==> src/rtl/regfile_mp.sv <==
// regfile_mp: 2-write / 3-read register file with optional write-to-read
// bypass, per-register busy scoreboard and a post-reset zeroing sweep.
// The data array carries no reset; the sweep clears it instead.

// Per-read-port lane: bypass select, CLEAR-state forcing, busy gating.
module regfile_mp_rd #(
  parameter int DATA_WIDTH    = 16,
  parameter int ADDRESS_WIDTH = 4,
  parameter bit BYPASS        = 1
) (
  input  logic                     run,
  input  logic [ADDRESS_WIDTH-1:0] radd,
  input  logic [DATA_WIDTH-1:0]    stored,
  input  logic                     busy_bit,
  input  logic                     we0,
  input  logic [ADDRESS_WIDTH-1:0] wadd0,
  input  logic [DATA_WIDTH-1:0]    wdata0,
  input  logic                     we1,
  input  logic [ADDRESS_WIDTH-1:0] wadd1,
  input  logic [DATA_WIDTH-1:0]    wdata1,
  output logic [DATA_WIDTH-1:0]    dt,
  output logic                     busy
);
  // Read data: stored value, overridden by the winning same-cycle write.
  always_comb begin
    dt = '0;
    if (run) begin
      dt = stored;
      if (BYPASS) begin
        if (we1 && wadd1 == radd)      dt = wdata1;
        else if (we0 && wadd0 == radd) dt = wdata0;
      end
    end
  end

  // Busy has no bypass; a same-cycle write still reports the old bit.
  assign busy = run & busy_bit;
endmodule

module regfile_mp #(
  parameter int DATA_WIDTH    = 16,
  parameter int ADDRESS_WIDTH = 4,
  parameter bit BYPASS        = 1
) (
  input  logic                     clk,
  input  logic                     rst_n,
  input  logic                     xb_rf_w_En,
  input  logic [ADDRESS_WIDTH-1:0] ps_xb_wadd,
  input  logic [DATA_WIDTH-1:0]    xb_rf_dt,
  input  logic                     ld_rf_w_En,
  input  logic [ADDRESS_WIDTH-1:0] ld_rf_wadd,
  input  logic [DATA_WIDTH-1:0]    ld_rf_dt,
  input  logic [ADDRESS_WIDTH-1:0] ps_xb_raddx,
  input  logic [ADDRESS_WIDTH-1:0] ps_xb_raddy,
  input  logic [ADDRESS_WIDTH-1:0] ps_xb_raddz,
  input  logic                     ps_rf_lock_En,
  input  logic [ADDRESS_WIDTH-1:0] ps_rf_lock_add,
  input  logic                     ps_rf_clr,
  output logic [DATA_WIDTH-1:0]    rf_xb_dtx,
  output logic [DATA_WIDTH-1:0]    rf_xb_dty,
  output logic [DATA_WIDTH-1:0]    rf_xb_dtz,
  output logic                     rf_ps_busyx,
  output logic                     rf_ps_busyy,
  output logic                     rf_ps_busyz,
  output logic                     rf_ps_rdy
);
  localparam int DEPTH  = 2**ADDRESS_WIDTH;
  localparam int NUM_RD = 3;
  localparam logic [ADDRESS_WIDTH-1:0] LAST = '1;

  typedef enum logic {CLEAR, RUN} state_t;

  state_t                   state;
  logic [ADDRESS_WIDTH-1:0] cnt;
  logic                     rdy_q;
  logic [DEPTH-1:0]         busy, busy_nxt;
  logic [DATA_WIDTH-1:0]    mem [DEPTH];
  logic                     run, we0, we1;

  logic [NUM_RD-1:0][ADDRESS_WIDTH-1:0] radd;
  logic [NUM_RD-1:0][DATA_WIDTH-1:0]    rd_dt;
  logic [NUM_RD-1:0]                    rd_busy;

  assign run = (state == RUN);
  // A clear request drops same-cycle writes; ld wins an address collision.
  assign we1 = run && !ps_rf_clr && ld_rf_w_En;
  assign we0 = run && !ps_rf_clr && xb_rf_w_En &&
               !(ld_rf_w_En && ld_rf_wadd == ps_xb_wadd);

  // Sequencer: sweep every address once, then run until a clear request.
  always_ff @(posedge clk or negedge rst_n) begin
    if (!rst_n) begin
      state <= CLEAR;
      cnt   <= '0;
      rdy_q <= 1'b0;
    end else begin
      case (state)
        CLEAR: begin
          if (cnt == LAST) begin
            state <= RUN;
            rdy_q <= 1'b1;
            cnt   <= '0;
          end else begin
            cnt <= cnt + 1'b1;
          end
        end
        RUN: begin
          if (ps_rf_clr) begin
            state <= CLEAR;
            cnt   <= '0;
            rdy_q <= 1'b0;
          end
        end
        default: begin
          state <= CLEAR;
          cnt   <= '0;
          rdy_q <= 1'b0;
        end
      endcase
    end
  end

  assign rf_ps_rdy = rdy_q;

  // Storage: sweep zeroes one entry per cycle, otherwise the two write ports.
  always_ff @(posedge clk) begin
    if (!run) begin
      mem[cnt] <= '0;
    end else begin
      if (we0) mem[ps_xb_wadd] <= xb_rf_dt;
      if (we1) mem[ld_rf_wadd] <= ld_rf_dt;
    end
  end

  // Scoreboard next state: writes retire a producer, a new lock wins over it.
  always_comb begin
    busy_nxt = busy;
    if (xb_rf_w_En)    busy_nxt[ps_xb_wadd]     = 1'b0;
    if (ld_rf_w_En)    busy_nxt[ld_rf_wadd]     = 1'b0;
    if (ps_rf_lock_En) busy_nxt[ps_rf_lock_add] = 1'b1;
  end

  // Scoreboard register: only tracks in RUN, wiped by reset and clear.
  always_ff @(posedge clk or negedge rst_n) begin
    if (!rst_n)                busy <= '0;
    else if (!run || ps_rf_clr) busy <= '0;
    else                       busy <= busy_nxt;
  end

  assign radd = {ps_xb_raddz, ps_xb_raddy, ps_xb_raddx};

  for (genvar i = 0; i < NUM_RD; i++) begin : g_rd
    regfile_mp_rd #(
      .DATA_WIDTH(DATA_WIDTH), .ADDRESS_WIDTH(ADDRESS_WIDTH), .BYPASS(BYPASS)
    ) u_rd (
      .run     (run),
      .radd    (radd[i]),
      .stored  (mem[radd[i]]),
      .busy_bit(busy[radd[i]]),
      .we0     (we0),
      .wadd0   (ps_xb_wadd),
      .wdata0  (xb_rf_dt),
      .we1     (we1),
      .wadd1   (ld_rf_wadd),
      .wdata1  (ld_rf_dt),
      .dt      (rd_dt[i]),
      .busy    (rd_busy[i])
    );
  end

  assign rf_xb_dtx   = rd_dt[0];
  assign rf_xb_dty   = rd_dt[1];
  assign rf_xb_dtz   = rd_dt[2];
  assign rf_ps_busyx = rd_busy[0];
  assign rf_ps_busyy = rd_busy[1];
  assign rf_ps_busyz = rd_busy[2];
endmodule

==> config.mk <==
export PLATFORM = ihp-sg13g2
export DESIGN_NAME = regfile_mp
export DESIGN_NICKNAME = d
export VERILOG_FILES = /design/src/rtl/regfile_mp.sv
export SDC_FILE = /design/constraint.sdc
export NUM_CORES = 1
export LEC_CHECK = 0
export ABC_CLOCK_PERIOD_IN_PS = 1900
export BUFFER_PORTS_ARGS = -buffer_cell sg13g2_buf_1
export CAP_MARGIN = 30
export CORE_ASPECT_RATIO = 0.7
export CORE_MARGIN = 25
export CORE_UTILIZATION = 40
export CTS_CLUSTER_DIAMETER = 150
export CTS_CLUSTER_SIZE = 8
export DETAILED_ROUTE_END_ITERATION = 12
export GPL_ROUTABILITY_DRIVEN = 0
export PLACE_DENSITY = 0.59
export REMOVE_ABC_BUFFERS = 1
export SETUP_SLACK_MARGIN = 0.2
export SLEW_MARGIN = 20
export SYNTH_ARGS = -nofsm -noshare
export SYNTH_HDL_FRONTEND = slang
export SYNTH_SLANG_ARGS = --single-unit
==> constraint.sdc <==
create_clock -name clk -period 1.9 [get_ports clk]
set_clock_uncertainty 0.05 [all_clocks]
set_input_delay 0.19 -clock clk [delete_from_list [all_inputs] [get_ports clk]]
set_output_delay 0.19 -clock clk [all_outputs]
set_load 0.02 [all_outputs]
==> ihp-sg13g2_excerpts/config.mk <==
# From ihp-sg13g2/config.mk (excerpt)
# The design's config.mk overrides what is set with ?=.
export DONT_USE_CELLS += \
sg13g2_lgcp_1 \
sg13g2_sighold \
sg13g2_slgcp_1 \
sg13g2_dfrbp_2
export CORE_MARGIN ?= 17.5
export PLACE_DENSITY ?= 0.65
export MIN_ROUTING_LAYER    ?= Metal2
export MAX_ROUTING_LAYER    ?= Metal5
==> ihp-sg13g2_excerpts/tech.lef <==
# From ihp-sg13g2/lef/sg13g2_tech.lef (excerpt)
LAYER Metal2
  TYPE ROUTING ;
  DIRECTION VERTICAL ;
  PITCH 0.48 ;
  WIDTH 0.20 ;
END Metal2
LAYER Metal3
  TYPE ROUTING ;
  DIRECTION HORIZONTAL ;
  PITCH 0.42 ;
  WIDTH 0.20 ;
END Metal3
LAYER Metal4
  TYPE ROUTING ;
  DIRECTION VERTICAL ;
  PITCH 0.48 ;
  WIDTH 0.20 ;
END Metal4
LAYER Metal5
  TYPE ROUTING ;
  DIRECTION HORIZONTAL ;
  PITCH 0.42 ;
  WIDTH 0.20 ;
END Metal5
# From ihp-sg13g2/lef/sg13g2_stdcell.lef (excerpt)
SITE CoreSite
  CLASS CORE ;
  SIZE 0.48 BY 3.78 ;
END CoreSite
==> ihp-sg13g2_excerpts/setRC.tcl <==
# From ihp-sg13g2/setRC.tcl (excerpt)
# Resistance in kohm and capacitance in pF, per um of wire. Final timing uses extracted values instead.
set_layer_rc -layer Metal2 -resistance 2.53519E-03 -capacitance 1.69121E-04
set_layer_rc -layer Metal3 -resistance 1.54329E-03 -capacitance 1.82832E-04
set_layer_rc -layer Metal4 -resistance 6.31424E-04 -capacitance 1.66454E-04
set_layer_rc -layer Metal5 -resistance 6.84051E-04 -capacitance 8.57431E-05
set_wire_rc -signal -resistance 2.07259E-03 -capacitance 1.73072E-04
set_wire_rc -clock -resistance 2.48603E-03 -capacitance 1.44812E-04
==> ihp-sg13g2_excerpts/cells.lib <==
/* Parts of the Liberty data used for synthesis and timing (excerpt, values as in the source). It
   holds, for a selection of cell families, the type with the most instances after synthesis (run
   1). Some cells of the worst setup path after synthesis (run 1) are included. Delay tables are
   given for some arcs of that path. Everything else is left out. */
/* ihp-sg13g2/lib/sg13g2_stdcell_typ_1p20V_25C.lib */
library (sg13g2_stdcell_typ_1p20V_25C) {
  delay_model : table_lookup;
  capacitive_load_unit (1,pf);
  leakage_power_unit : "1pW";
  time_unit : "1ns";
  voltage_unit : "1V";
  nom_temperature : 25;
  nom_voltage : 1.2;
  operating_conditions (sg13g2_stdcell_typ_1p20V_25C) {
    process : 1;
    temperature : 25;
    voltage : 1.2;
  }
  lu_table_template (TIMING_DELAY_7x7ds1) {
    variable_1 : input_net_transition;
    variable_2 : total_output_net_capacitance;
  }
  cell (sg13g2_buf_1) {
    area : 7.2576;
    pin (X) {
      direction : "output";
      function : "A";
      timing () {
        related_pin : "A";
        timing_sense : positive_unate;
        timing_type : combinational;
        cell_rise (TIMING_DELAY_7x7ds1) {
          index_1 ("0.0186, 0.0966, 0.174, 0.3294, 0.6408, 1.263, 2.5074");
          index_2 ("0.001, 0.0234, 0.039, 0.0648, 0.108, 0.18, 0.3");
          values ( \
            "0.0497009, 0.115315, 0.158891, 0.230819, 0.350969, 0.551218, 0.884669", \
            "0.0829743, 0.149228, 0.192875, 0.26469, 0.385024, 0.585176, 0.91895", \
            "0.103788, 0.170779, 0.214343, 0.286279, 0.406452, 0.606907, 0.940268", \
            "0.132908, 0.202704, 0.246186, 0.317797, 0.437829, 0.63809, 0.971759", \
            "0.172056, 0.249008, 0.292117, 0.363637, 0.483223, 0.683356, 1.01661", \
            "0.224761, 0.315172, 0.358203, 0.429152, 0.5489, 0.747993, 1.08054", \
            "0.295565, 0.406667, 0.45348, 0.525325, 0.64542, 0.845755, 1.1786" \
          );
        }
      }
    }
    pin (A) {
      direction : "input";
      capacitance : 0.00226339;
      rise_capacitance : 0.00229273;
      fall_capacitance : 0.00223405;
    }
  }
  cell (sg13g2_dfrbpq_1) {
    area : 48.9888;
    cell_leakage_power : 510.516;
    pin (Q) {
      direction : "output";
      function : "IQ";
    }
    pin (CLK) {
      direction : "input";
      capacitance : 0.00276968;
      rise_capacitance : 0.00296935;
      fall_capacitance : 0.00253673;
    }
    pin (D) {
      direction : "input";
      capacitance : 0.00141962;
      rise_capacitance : 0.00140953;
      fall_capacitance : 0.00142972;
    }
    pin (RESET_B) {
      direction : "input";
      capacitance : 0.00508666;
      rise_capacitance : 0.00509659;
      fall_capacitance : 0.00507838;
    }
    ff (IQ,IQN) {
      clear : "RESET_B'";
      clocked_on : "CLK";
      next_state : "D";
    }
  }
  cell (sg13g2_mux2_1) {
    area : 18.144;
    cell_leakage_power : 246.339;
    pin (X) {
      direction : "output";
      function : "(!S*A0)+(S*A1)";
    }
    pin (A0) {
      direction : "input";
      capacitance : 0.00278055;
      rise_capacitance : 0.00282301;
      fall_capacitance : 0.00273808;
    }
    pin (A1) {
      direction : "input";
      capacitance : 0.00288461;
      rise_capacitance : 0.0029269;
      fall_capacitance : 0.00284232;
    }
    pin (S) {
      direction : "input";
      capacitance : 0.00505031;
      rise_capacitance : 0.00509659;
      fall_capacitance : 0.00500403;
    }
  }
  cell (sg13g2_nand3_1) {
    area : 9.072;
    pin (Y) {
      direction : "output";
      function : "!(A*B*C)";
      timing () {
        related_pin : "B";
        timing_sense : negative_unate;
        timing_type : combinational;
        cell_fall (TIMING_DELAY_7x7ds1) {
          index_1 ("0.0186, 0.0966, 0.174, 0.3294, 0.6408, 1.263, 2.5074");
          index_2 ("0.001, 0.0234, 0.039, 0.0648, 0.108, 0.18, 0.3");
          values ( \
            "0.0533148, 0.188643, 0.281644, 0.435409, 0.692412, 1.12095, 1.83511", \
            "0.0793009, 0.223065, 0.316535, 0.470481, 0.727995, 1.15692, 1.87092", \
            "0.0964369, 0.254611, 0.349713, 0.504202, 0.761771, 1.19054, 1.9057", \
            "0.119542, 0.308527, 0.411013, 0.569884, 0.82877, 1.25777, 1.97299", \
            "0.151558, 0.395689, 0.514605, 0.689952, 0.960926, 1.39386, 2.10871", \
            "0.19783, 0.52577, 0.675432, 0.886294, 1.19177, 1.65365, 2.38264", \
            "0.268195, 0.709684, 0.911292, 1.18024, 1.55747, 2.09096, 2.88425" \
          );
        }
      }
    }
    pin (A) {
      direction : "input";
      capacitance : 0.00287977;
      rise_capacitance : 0.00291574;
      fall_capacitance : 0.0028438;
    }
    pin (B) {
      direction : "input";
      capacitance : 0.00300949;
      rise_capacitance : 0.00311491;
      fall_capacitance : 0.00290407;
    }
    pin (C) {
      direction : "input";
      capacitance : 0.00297917;
      rise_capacitance : 0.00310025;
      fall_capacitance : 0.00285809;
    }
  }
  cell (sg13g2_o21ai_1) {
    area : 9.072;
    cell_leakage_power : 126.64;
    pin (Y) {
      direction : "output";
      function : "!((A1+A2)*B1)";
    }
    pin (A1) {
      direction : "input";
      capacitance : 0.00337155;
      rise_capacitance : 0.00346418;
      fall_capacitance : 0.00327892;
    }
    pin (A2) {
      direction : "input";
      capacitance : 0.0033406;
      rise_capacitance : 0.00352754;
      fall_capacitance : 0.00315366;
    }
    pin (B1) {
      direction : "input";
      capacitance : 0.00320963;
      rise_capacitance : 0.00329962;
      fall_capacitance : 0.00311964;
    }
  }
}
# The excerpt's cells in the synthesized netlist (run 1)
# synth_cell_usage
cell_type,n,total_area_um2
o21ai_1,334,3030.0
mux2_1,280,5080.3
dfrbpq_1,278,13618.9
buf_1,159,1154.0
nand3_1,35,317.5
other types (32),1045,17446.6
total,2131,40647.3

# Cell delays on the worst setup path before layout (run 1)
# Ideal clock, no wire load.
# synth_launch
kind,input to output
input_arrival_ns,0.1900
# synth_path_arcs
cell_type,arc,edges,input_slew_ns,fanout,output_load_pF,cell_delay_ns,t_out_ns
buf_2,A to X,rise to rise,0.0000,7,0.0241,0.0824,0.2724
buf_1,A to X,rise to rise,0.0594,10,0.0983,0.3418,0.6142
mux4_1,S0 to X,rise to fall,0.4060,1,0.0028,0.3170,0.9312
mux4_1,A3 to X,fall to fall,0.0460,1,0.0031,0.1900,1.1212
o21ai_1,B1 to Y,fall to rise,0.0430,1,0.0031,0.0416,1.1628
nand3_1,B to Y,rise to fall,0.0747,1,0.0022,0.0798,1.2426
nor2b_1,B_N to Y,fall to fall,0.0656,1,0.0200,0.1254,1.3680
# synth_capture
t_arrival_ns,1.3680
t_required_ns,1.6600
slack_ns,0.2920

==> flow_summary_export.csv, run 1 <==
group,metric,value,unit
status,status,"completed",
cells_and_area,multiInputGateArea,23700,um^2
yosys,synth-seq-cells,278,
worst_setup_path,reg2reg_from,"run",
cells_and_area,finalInstanceArea,50800,um^2
run,maxCapViolations,0,
routing,ant_nets,0,
cells_and_area,area_growth,25.0,%
cells_and_area,final-seq-area,13600,um^2
power,ir_worst_vdd,0.0132,V
yosys,synthesis.area,40600,um^2
worst_setup_path,crit_slowest_cell,"a21o_2",
yosys,syn_avg_cell_area,19.1,um^2
placement,pre_cts_slack,-0.154,ns
routing,first_pass_iters,5,
timing,period_needed,1.84,ns
placement,port_buffers,113,
die,fp.dieH,317,um
routing,vias,19700,
worst_setup_path,path_max_fanout,4,
clocking,cts_tree,"built",
global_routing,grt_pass1_wl,167000,um
worst_setup_path,critPathCapture,"rf_xb_dtx[6]",
timing,finalSetupViolations,0,
timing,worst_slack,0.0640,ns
routing,metal4RoutedLength,6330,um
power,leakagePower,3530,nW
routing,drt_iter0_markers,1693,
yosys,synthDominantCellAreaShare,33.5,%
timing,finalMaxSlewViolations,0,
routing,post_drt_wl_per_cell,43.5,um
yosys,synth_common_cells,"334 x o21ai_1, 280 x mux2_1, 278 x dfrbpq_1",
clocking,cts_buffers,44,
clocking,cts_hold_buffers,0,
timing,fanout_violations,0,
worst_setup_path,critPathKind,"flip-flop to output port",
die,tapcell.inserted,0,
die,core-area,101000,um^2
global_routing,grt_pass1_vias,19100,
cells_and_area,drive_above_1_share,20.2,%
yosys,yosysTopAreaCell,"dfrbpq_1",
timing,rsz0062_at_grt,"yes",
cells_and_area,finish.utilization,50.5,%
cells_and_area,diodes,0,
worst_setup_path,reg2reg_slack,0.07,ns
yosys,yosysMostFrequentCell,"o21ai_1",
worst_setup_path,cp.arrival,1.60,ns
worst_setup_path,cp-end-kind,"output port",
die,num_io_pins,114,
timing,worstMarginPinSlew,0.322,ns
placement,hpwl,92000,um
clocking,clk_pin_slew,0.03,ns
yosys,synth.distinct_cells,37,
global_routing,grt_overflow,0,
routing,wl,120000,um
placement,place_area,44300,um^2
die,die_w,431,um
routing,wl_metal2,55800,um
timing,finalHoldViolations,0,
yosys,ys.flop_type,"dfrbpq_1",
worst_setup_path,startpoint,"run",
worst_setup_path,timing.critical_path.required,1.66,ns
timing,fin_crit_sh,96.6,%
yosys,ys_seq_area_share,33.5,%
power,pwr_density_cell,413,nW/um^2
clocking,insertion_delay,0.27,ns
cells_and_area,nets,2812,
die,fp.dieArea,137000,um^2
global_routing,grt_antenna_before_repair,0,
worst_setup_path,rr_worst_depth,13,
routing,metal3WireLength,57300,um
yosys,syn_inst,2131,
routing,viasPerCell,7.15,
worst_setup_path,crit_chain,"nand3b_1 > a21o_2 > buf_8 > buf_2 > o21ai_1 > buf_2 > nand3_1 > nor2b_2 > buf_8",
timing,fmax,545,MHz
clocking,clk_path_buf_depth,3,
routing,top_layer,"Metal5",
yosys,synthTopCellsByArea,"dfrbpq_1 34%, mux4_1 22%, mux2_1 12%",
worst_setup_path,critPathMaxStageDelay,0.22,ns
global_routing,grt_max_degree,9,
clocking,htreeDepth,3,
min_path,hold_class,"input port to flip-flop",
die,initial_core_util,40.4,%
die,row_count,70,
routing,drc,0,
clocking,cts.sinks,278,
worst_setup_path,worstSetupStartpointType,"flip-flop",
timing,max_slew_margin,87.2,%
worst_setup_path,rr_endpoint,"mem[2][8]",
clocking,cts-root-buf,"buf_16",
yosys,yosys_warnings,1,
cells_and_area,n_fill_cell,5444,
global_routing,gr-usage-all-layers,11.1,%
## cell type report
cell class,count,area share [%]
Multi-Input combinational cell,1536,46.6
Sequential cell,278,26.8
Timing Repair Buffer,628,18.5
Clock buffer,49,4.37
Tie cell,256,3.66
Inverter,6,0.0643
Clock inverter,1,0.0143
## sequential cells by signal, indices dropped and copies added (netlist names)
register / count
run: 1
rf_ps_rdy: 1
cnt: 4
busy: 16
mem: 256
## power breakdown
part | total, mW | switching (mW) | internal [mW]
clock network | 5.72 | 1.97 | 3.75
registers | 9.48 | 0.552 | 8.93
logic | 5.79 | 2.45 | 3.34
total | 21.0 | 4.97 | 16.0
## routing by layer
layer   track usage, %  vias up
Metal1               -     9293
Metal2            24.8     9571
Metal3            19.3      794
Metal4           0.590       23
Metal5          0.0749        -
## through the flow
step,TNS (ns),hold slack [ns],power (mW),std cells
floorplan,-465.75,0.237,12.3,2076
detailed placement,-1.06,0.253,14.4,2618
global placement,-0.942,0.241,14.3,2618
finish,0,0.134,21.0,2754
CTS,0,0.0826,20.4,2705
global route,-0.197,0.132,21.5,2754
## placed cells by master (no fill, tap or decap), types with 5 or more instances in the layout
cell type	n
a21oi_2	79
and2_1	7
nand3_1	35
mux2_1	280
xor2_1	11
nor2b_2	7
a22oi_1	19
o21ai_1	334
nor4_2	6
nor2_1	54
dfrbpq_1	277
a221oi_1	25
a21oi_1	50
nor2_2	8
buf_1	241
xnor2_1	20
mux4_1	232
nand3b_1	6
nor3_1	5
buf_8	174
nor2b_1	40
inv_1	6
buf_16	86
nand2b_1	5
tiehi	256
buf_4	48
nand2_1	273
nor3_2	9
nand4_1	9
buf_2	128
## worst max-delay path, delay by kind of cell, from the launching register on
kind            cells  cell delay, ns
compound gates      2            0.40
buf+inv             4            0.41
simple gates        3            0.32
flops               1            0.19
## cells by family after synthesis
logic type,after synthesis,share of synthesized area (%)
AO/OA/AOI/OAI,509,12.0
other,1,0.0179
multiplexers,516,34.4
XOR/XNOR,31,1.11
buffers and inverters,316,9.39
AND/OR/NAND/NOR,480,9.50
flip-flops,278,33.5
## worst min path at each step
stage / startpoint / to / slack, ns / cells past startpoint
3_3_place_gp: rf_ps_rdy / rf_ps_rdy / 0.24 / 2
5_1_grt: ps_rf_lock_add[3] / busy[12] / 0.13 / 3
6_report: ps_rf_lock_add[3] / busy[15] / 0.13 / 3
3_5_place_dp: rf_ps_rdy / rf_ps_rdy / 0.25 / 2
2_1_floorplan: rst_n / busy[0] / 0.24 / 0
4_1_cts: ps_rf_lock_add[3] / busy[12] / 0.08 / 3
## repair_timing
item | CTS | global route
resized for setup | 223 | 246
setup endpoints to repair | 179 | 304
gates cloned | 0 | 0
pin swaps | 62 | 63
setup buffers | 37 | 49
Note: power is estimated with default switching activity, not from simulation.
==> inputs of run 2 (changes only) <==
--- a/config.mk
+++ b/config.mk
@@ -17,7 +17,6 @@
 export GPL_ROUTABILITY_DRIVEN = 0
 export PLACE_DENSITY = 0.59
 export REMOVE_ABC_BUFFERS = 1
-export SETUP_SLACK_MARGIN = 0.2
 export SLEW_MARGIN = 20
 export SYNTH_ARGS = -nofsm -noshare
 export SYNTH_HDL_FRONTEND = slang
==> flow_summary_export.csv, run 2 (synthesis gave the netlist of run 1 again) <==
group,metric,value,unit
worst_setup_path,crit_chain,"buf_1 > buf_8 > buf_2 > xnor2_1 > nand3_1 > buf_2 > buf_2 > buf_2 > o21ai_1 > a21oi_1 > buf_2",
power,pwr-share-seq,46.8,%
die,core-area,101000,um^2
power,p_int,15.5,mW
global_routing,grt_antenna_before_repair,0,
timing,fanout_violations,0,
clocking,htreeDepth,3,
power,clockPowerShare,28.2,%
power,leakagePower,3640,nW
routing,wl,118000,um
global_routing,grt_pass1_vias,19000,
routing,drc,0,
global_routing,grt_max_degree,9,
worst_setup_path,path_max_fanout,6,
worst_setup_path,critPathKind,"input port to output port",
clocking,cts_tree,"built",
timing,rsz0062_at_grt,"yes",
cells_and_area,area_growth,16.3,%
min_path,hold_class,"input port to flip-flop",
die,fp.dieArea,137000,um^2
placement,place_area,44300,um^2
die,fp.dieH,317,um
cells_and_area,largest_reg_flops,256,
timing,finalHoldViolations,0,
routing,vias,19300,
worst_setup_path,worstSetupStartpointType,"input port",
die,tapcell.inserted,0,
worst_setup_path,crit_slowest_cell,"buf_1",
die,die_w,431,um
worst_setup_path,cp.arrival,1.60,ns
power,ir_worst_vdd,0.00502,V
routing,post_drt_wl_per_cell,43.7,um
placement,port_buffers,113,
run,maxCapViolations,0,
power,p_comb_share,24.9,%
routing,drt_iter0_markers,1657,
timing,worstMarginPinSlew,0.330,ns
cells_and_area,top_register,"mem",
global_routing,gr-usage-all-layers,11.0,%
timing,fmax,543,MHz
placement,hpwl,92000,um
cells_and_area,final_common_cell,"o21ai_1",
routing,ant_nets,0,
power,netSwitchingPower,4.79,mW
timing,period_needed,1.84,ns
die,row_count,70,
cells_and_area,final_cell_mix,"334 x o21ai_1, 280 x mux2_1, 277 x dfrbpq_1, 276 x nand2_1, 273 x buf_1",
clocking,cts.sinks,278,
power,p_sw_share,23.7,%
power,pwr_density_cell,428,nW/um^2
worst_setup_path,crit_top_cell,"buf_2",
timing,finalMaxSlewViolations,0,
clocking,clk_pin_slew,0.03,ns
routing,viasPerCell,7.19,
timing,fin_crit_sh,97.0,%
clocking,cts_hold_buffers,0,
status,status,"completed",
die,num_io_pins,114,
timing,finalSetupViolations,0,
clocking,clk_path_buf_depth,3,
cells_and_area,diodes,0,
cells_and_area,drive_above_1_share,14.6,%
worst_setup_path,critPathMaxStageDelay,0.21,ns
placement,placed_cells,2618,
clocking,cts_buffers,44,
die,initial_core_util,40.4,%
global_routing,grt_pass1_wl,166000,um
worst_setup_path,cp-end-kind,"output port",
cells_and_area,final_cells,2692,
cells_and_area,biggestRegsByFlops,"mem x256, busy x16, cnt x4",
routing,first_pass_iters,5,
worst_setup_path,timing.critical_path.required,1.66,ns
cells_and_area,nets,2750,
cells_and_area,finalInstanceArea,47300,um^2
clocking,insertion_delay,0.27,ns
clocking,cts-root-buf,"buf_16",
timing,max_slew_margin,86.8,%
global_routing,grt_overflow,0,
==> run 2: routing by layer <==
layer   wire, um  vias to the layer above  GRT usage, %
Metal1         -                     9165             -
Metal2     54200                     9327          24.4
Metal3     56300                      803          19.1
Metal4      6160                       54         0.621
Metal5       886                        -         0.202
==> run 2: cell type report <==
type,instances,area (um^2)
Fill cell,5721,53300
Multi-Input combinational cell,1536,23300
Sequential cell,278,13600
Timing Repair Buffer,566,6210
Clock buffer,49,2220
Tie cell,256,1860
Inverter,6,32.7
Clock inverter,1,7.26
==> run 2: through the flow <==
stage          total power, mW  hold WS (ns)  setup WS [ns]  setup TNS [ns]  utilization (%)
3_5_place_dp              14.4         0.253         -0.154           -1.06             44.0
2_1_floorplan             12.3         0.237          -1.90         -465.75                -
3_3_place_gp              14.3         0.241         -0.130          -0.942             44.0
4_1_cts                   20.1        0.0826        -0.0125         -0.0125             46.4
5_1_grt                   20.8         0.132        -0.0619          -0.387             47.0
6_report                  20.3         0.137         0.0569               0             47.0
==> run 2: power groups by stage <==
stage / registers, mW / logic, mW / clock network, mW
after floorplan: 9.35 / 2.98 / 0
after global placement: 9.49 / 4.79 / 0
after detailed placement: 9.54 / 4.83 / 0
after CTS: 9.47 / 4.87 / 5.74
after global routing: 9.55 / 5.28 / 5.97
final: 9.49 / 5.05 / 5.72
==> run 2: timing repair <==
item	in CTS	in global routing
gates resized for setup	19	91
setup buffers	9	16
pin swaps	7	24
setup endpoints to repair	48	50
==> run 2: worst paths after layout <==
check	cells past startpoint	start	endpoint	slack, ns
setup / recovery	11	ps_xb_raddx[0]	rf_xb_dtx[7]	0.06
hold / removal	3	ps_rf_lock_add[3]	busy[15]	0.14
setup reg to reg	10	run	mem[3][8]	0.08
hold reg to reg	2	rf_ps_rdy	rf_ps_rdy	0.26
max in group asynchronous	2	rst_n	cnt[3]	1.21
min in group asynchronous	1	rst_n	busy[13]	0.23
==> run 2: worst max-delay path: cells and delay by family <==
kind | cells | cell delay (ns)
buffers and inverters | 7 | 0.97
xor gates and xnor gates | 1 | 0.11
and+or+nand+nor | 1 | 0.12
AOI/OAI and AO/OA | 2 | 0.21
==> inputs of run 3 (changes only) <==
--- a/config.mk
+++ b/config.mk
@@ -15,8 +15,10 @@
 export CTS_CLUSTER_SIZE = 8
 export DETAILED_ROUTE_END_ITERATION = 12
 export GPL_ROUTABILITY_DRIVEN = 0
+export GPL_TIMING_DRIVEN = 0
 export PLACE_DENSITY = 0.59
 export REMOVE_ABC_BUFFERS = 1
+export SETUP_SLACK_MARGIN = 0.5
 export SLEW_MARGIN = 20
 export SYNTH_ARGS = -nofsm -noshare
 export SYNTH_HDL_FRONTEND = slang
==> flow_summary_export.csv, run 3 (synthesis gave the netlist of run 1 again) <==
group,metric,value,unit
status,status,"finished, violations left",
status,violations,"negative setup slack",
routing,vias,21100,
timing,fanout_violations,0,
worst_setup_path,rr_endpoint,"mem[10][1]",
global_routing,grt_pass1_wl,187000,um
run,maxCapViolations,0,
die,core-area,101000,um^2
power,pwr_density_cell,426,nW/um^2
die,row_count,70,
global_routing,grt_pass1_vias,19500,
clocking,cts_tree,"built",
cells_and_area,diodes,0,
cells_and_area,final_common_cell,"o21ai_1",
cells_and_area,nets,2789,
power,p_sw_share,24.7,%
clocking,insertion_delay,0.28,ns
worst_setup_path,rr_worst_depth,16,
power,pwr-share-seq,43.3,%
routing,ant_nets,0,
cells_and_area,final_cell_mix,"334 x o21ai_1, 280 x mux2_1, 276 x nand2_1, 271 x dfrbpq_1, 256 x tiehi",
routing,first_pass_iters,6,
cells_and_area,drive_above_1_share,20.6,%
cells_and_area,largest_reg_flops,256,
placement,placed_cells,2551,
global_routing,grt_overflow,0,
die,die_w,431,um
worst_setup_path,critPathKind,"input port to output port",
clocking,cts-root-buf,"buf_16",
timing,finalSetupViolations,304,
worst_setup_path,cp-end-kind,"output port",
global_routing,grt_antenna_before_repair,0,
worst_setup_path,timing.critical_path.required,1.66,ns
placement,pre_cts_slack,-3.09,ns
power,p_int,16.4,mW
global_routing,gr-usage-all-layers,12.8,%
worst_setup_path,worstSetupStartpointType,"input port",
routing,wl,142000,um
timing,worstMarginPinSlew,0.469,ns
worst_setup_path,path_max_fanout,8,
routing,drt_iter0_markers,2382,
timing,worst_slack,-0.265,ns
power,clockPowerShare,26.6,%
routing,drc,0,
placement,port_buffers,113,
timing,fin_crit_sh,114,%
power,leakagePower,3530,nW
routing,metal3WireLength,61000,um
timing,fmax,462,MHz
timing,max_slew_margin,81.3,%
die,initial_core_util,40.4,%
routing,metal4RoutedLength,16100,um
clocking,clk_path_buf_depth,3,
power,netSwitchingPower,5.37,mW
cells_and_area,top_register,"mem",
die,fp.dieH,317,um
worst_setup_path,reg2reg_from,"run",
timing,period_needed,2.17,ns
placement,hpwl,103000,um
routing,post_drt_wl_per_cell,52.0,um
worst_setup_path,reg2reg_slack,-0.19,ns
cells_and_area,biggestRegsByFlops,"mem x256, busy x16, cnt x4",
timing,finalMaxSlewViolations,0,
die,num_io_pins,114,
placement,place_area,42200,um^2
die,fp.dieArea,137000,um^2
clocking,clk_pin_slew,0.03,ns
clocking,cts.sinks,278,
cells_and_area,n_fill_cell,5313,
power,ir_worst_vdd,0.0116,V
min_path,hold_class,"input port to flip-flop",
worst_setup_path,startpoint,"ld_rf_wadd[0]",
worst_setup_path,cp.arrival,1.93,ns
cells_and_area,finalInstanceArea,51200,um^2
timing,rsz0062_at_grt,"yes",
routing,viasPerCell,7.72,
clocking,cts_buffers,44,
power,p_comb_share,30.1,%
global_routing,grt_max_degree,9,
die,tapcell.inserted,0,
routing,wl_metal2,62100,um
cells_and_area,final_cells,2731,
clocking,htreeDepth,3,
worst_setup_path,critPathCapture,"rf_xb_dty[3]",
cells_and_area,area_growth,25.9,%
timing,finalHoldViolations,0,
-- run 3: changes by cell type in the layout (fill, tap and decap cells not counted), moves of 9 or more --
| cell | delta |
|---|---|
| a21oi_1 | -63 |
| a21oi_2 | +63 |
| buf_1 | -38 |
| buf_16 | +51 |
| buf_2 | -59 |
| buf_4 | +9 |
| buf_8 | +76 |
-- run 3: area by class of cell --
cell class | instances | area [um^2] | area share [%]
Clock inverter | 1 | 7.26 | 0.0142
Clock buffer | 49 | 2220 | 4.34
Sequential cell | 278 | 13600 | 26.6
Timing Repair Buffer | 605 | 9640 | 18.8
Multi-Input combinational cell | 1536 | 23800 | 46.5
Tie cell | 256 | 1860 | 3.63
Inverter | 6 | 34.5 | 0.0674
-- run 3: stage by stage --
step | hold WS, ns | util [%] | setup TNS (ns) | power [mW]
6_report | 0.121 | 50.9 | -37.14 | 21.8
5_1_grt | 0.0850 | 50.9 | -53.72 | 22.2
4_1_cts | 0.0682 | 47.5 | -16.76 | 20.6
3_5_place_dp | 0.257 | 41.9 | -528.43 | 14.2
3_3_place_gp | 0.243 | 39.3 | -1372.40 | 14.3
2_1_floorplan | 0.237 | - | -465.75 | 12.3
-- run 3: how the worst min path moves through the flow --
stage                endpoint  slack (ns)  cells after the start         startpoint
finish               busy[13]        0.12                      3  ps_rf_lock_add[3]
global route         busy[14]        0.08                      3  ps_rf_lock_add[3]
CTS                  busy[13]        0.07                      3  ps_rf_lock_add[3]
detailed placement  rf_ps_rdy        0.26                      2          rf_ps_rdy
global placement    rf_ps_rdy        0.24                      2          rf_ps_rdy
floorplan             busy[0]        0.24                      0              rst_n
-- run 3: repair_timing --
action                     CTS  global route
resized for setup          542           345
setup endpoints to repair  326           307
setup buffers               58            72
pin swaps                   61            71
hold buffers                 0             0
-- run 3: power groups by stage --
stage | clock, mW | sequential [mW] | combinational (mW)
floorplan | 0 | 9.35 | 2.98
global placement | 0 | 9.52 | 4.79
detailed placement | 0 | 9.46 | 4.73
CTS | 5.73 | 9.40 | 5.51
global route | 5.96 | 9.49 | 6.74
finish | 5.79 | 9.43 | 6.55
-- run 3: routing by layer --
metal,up-vias,global-route usage (%),share of wire [%]
Metal5,-,0.908,1.9
Metal4,115,2.42,11
Metal3,1559,20.1,43
Metal2,10200,28.7,44
Metal1,9269,-,-
-- run 3: worst max-delay path, stage by stage --
cell	delay, ns
buf_1	0.07
buf_1	0.18
xor2_1	0.17
nor4_2	0.21
a21oi_2	0.15
buf_8	0.11
buf_16	0.07
buf_2	0.10
a221oi_1	0.30
a21oi_2	0.10
a21oi_2	0.14
buf_8	0.12
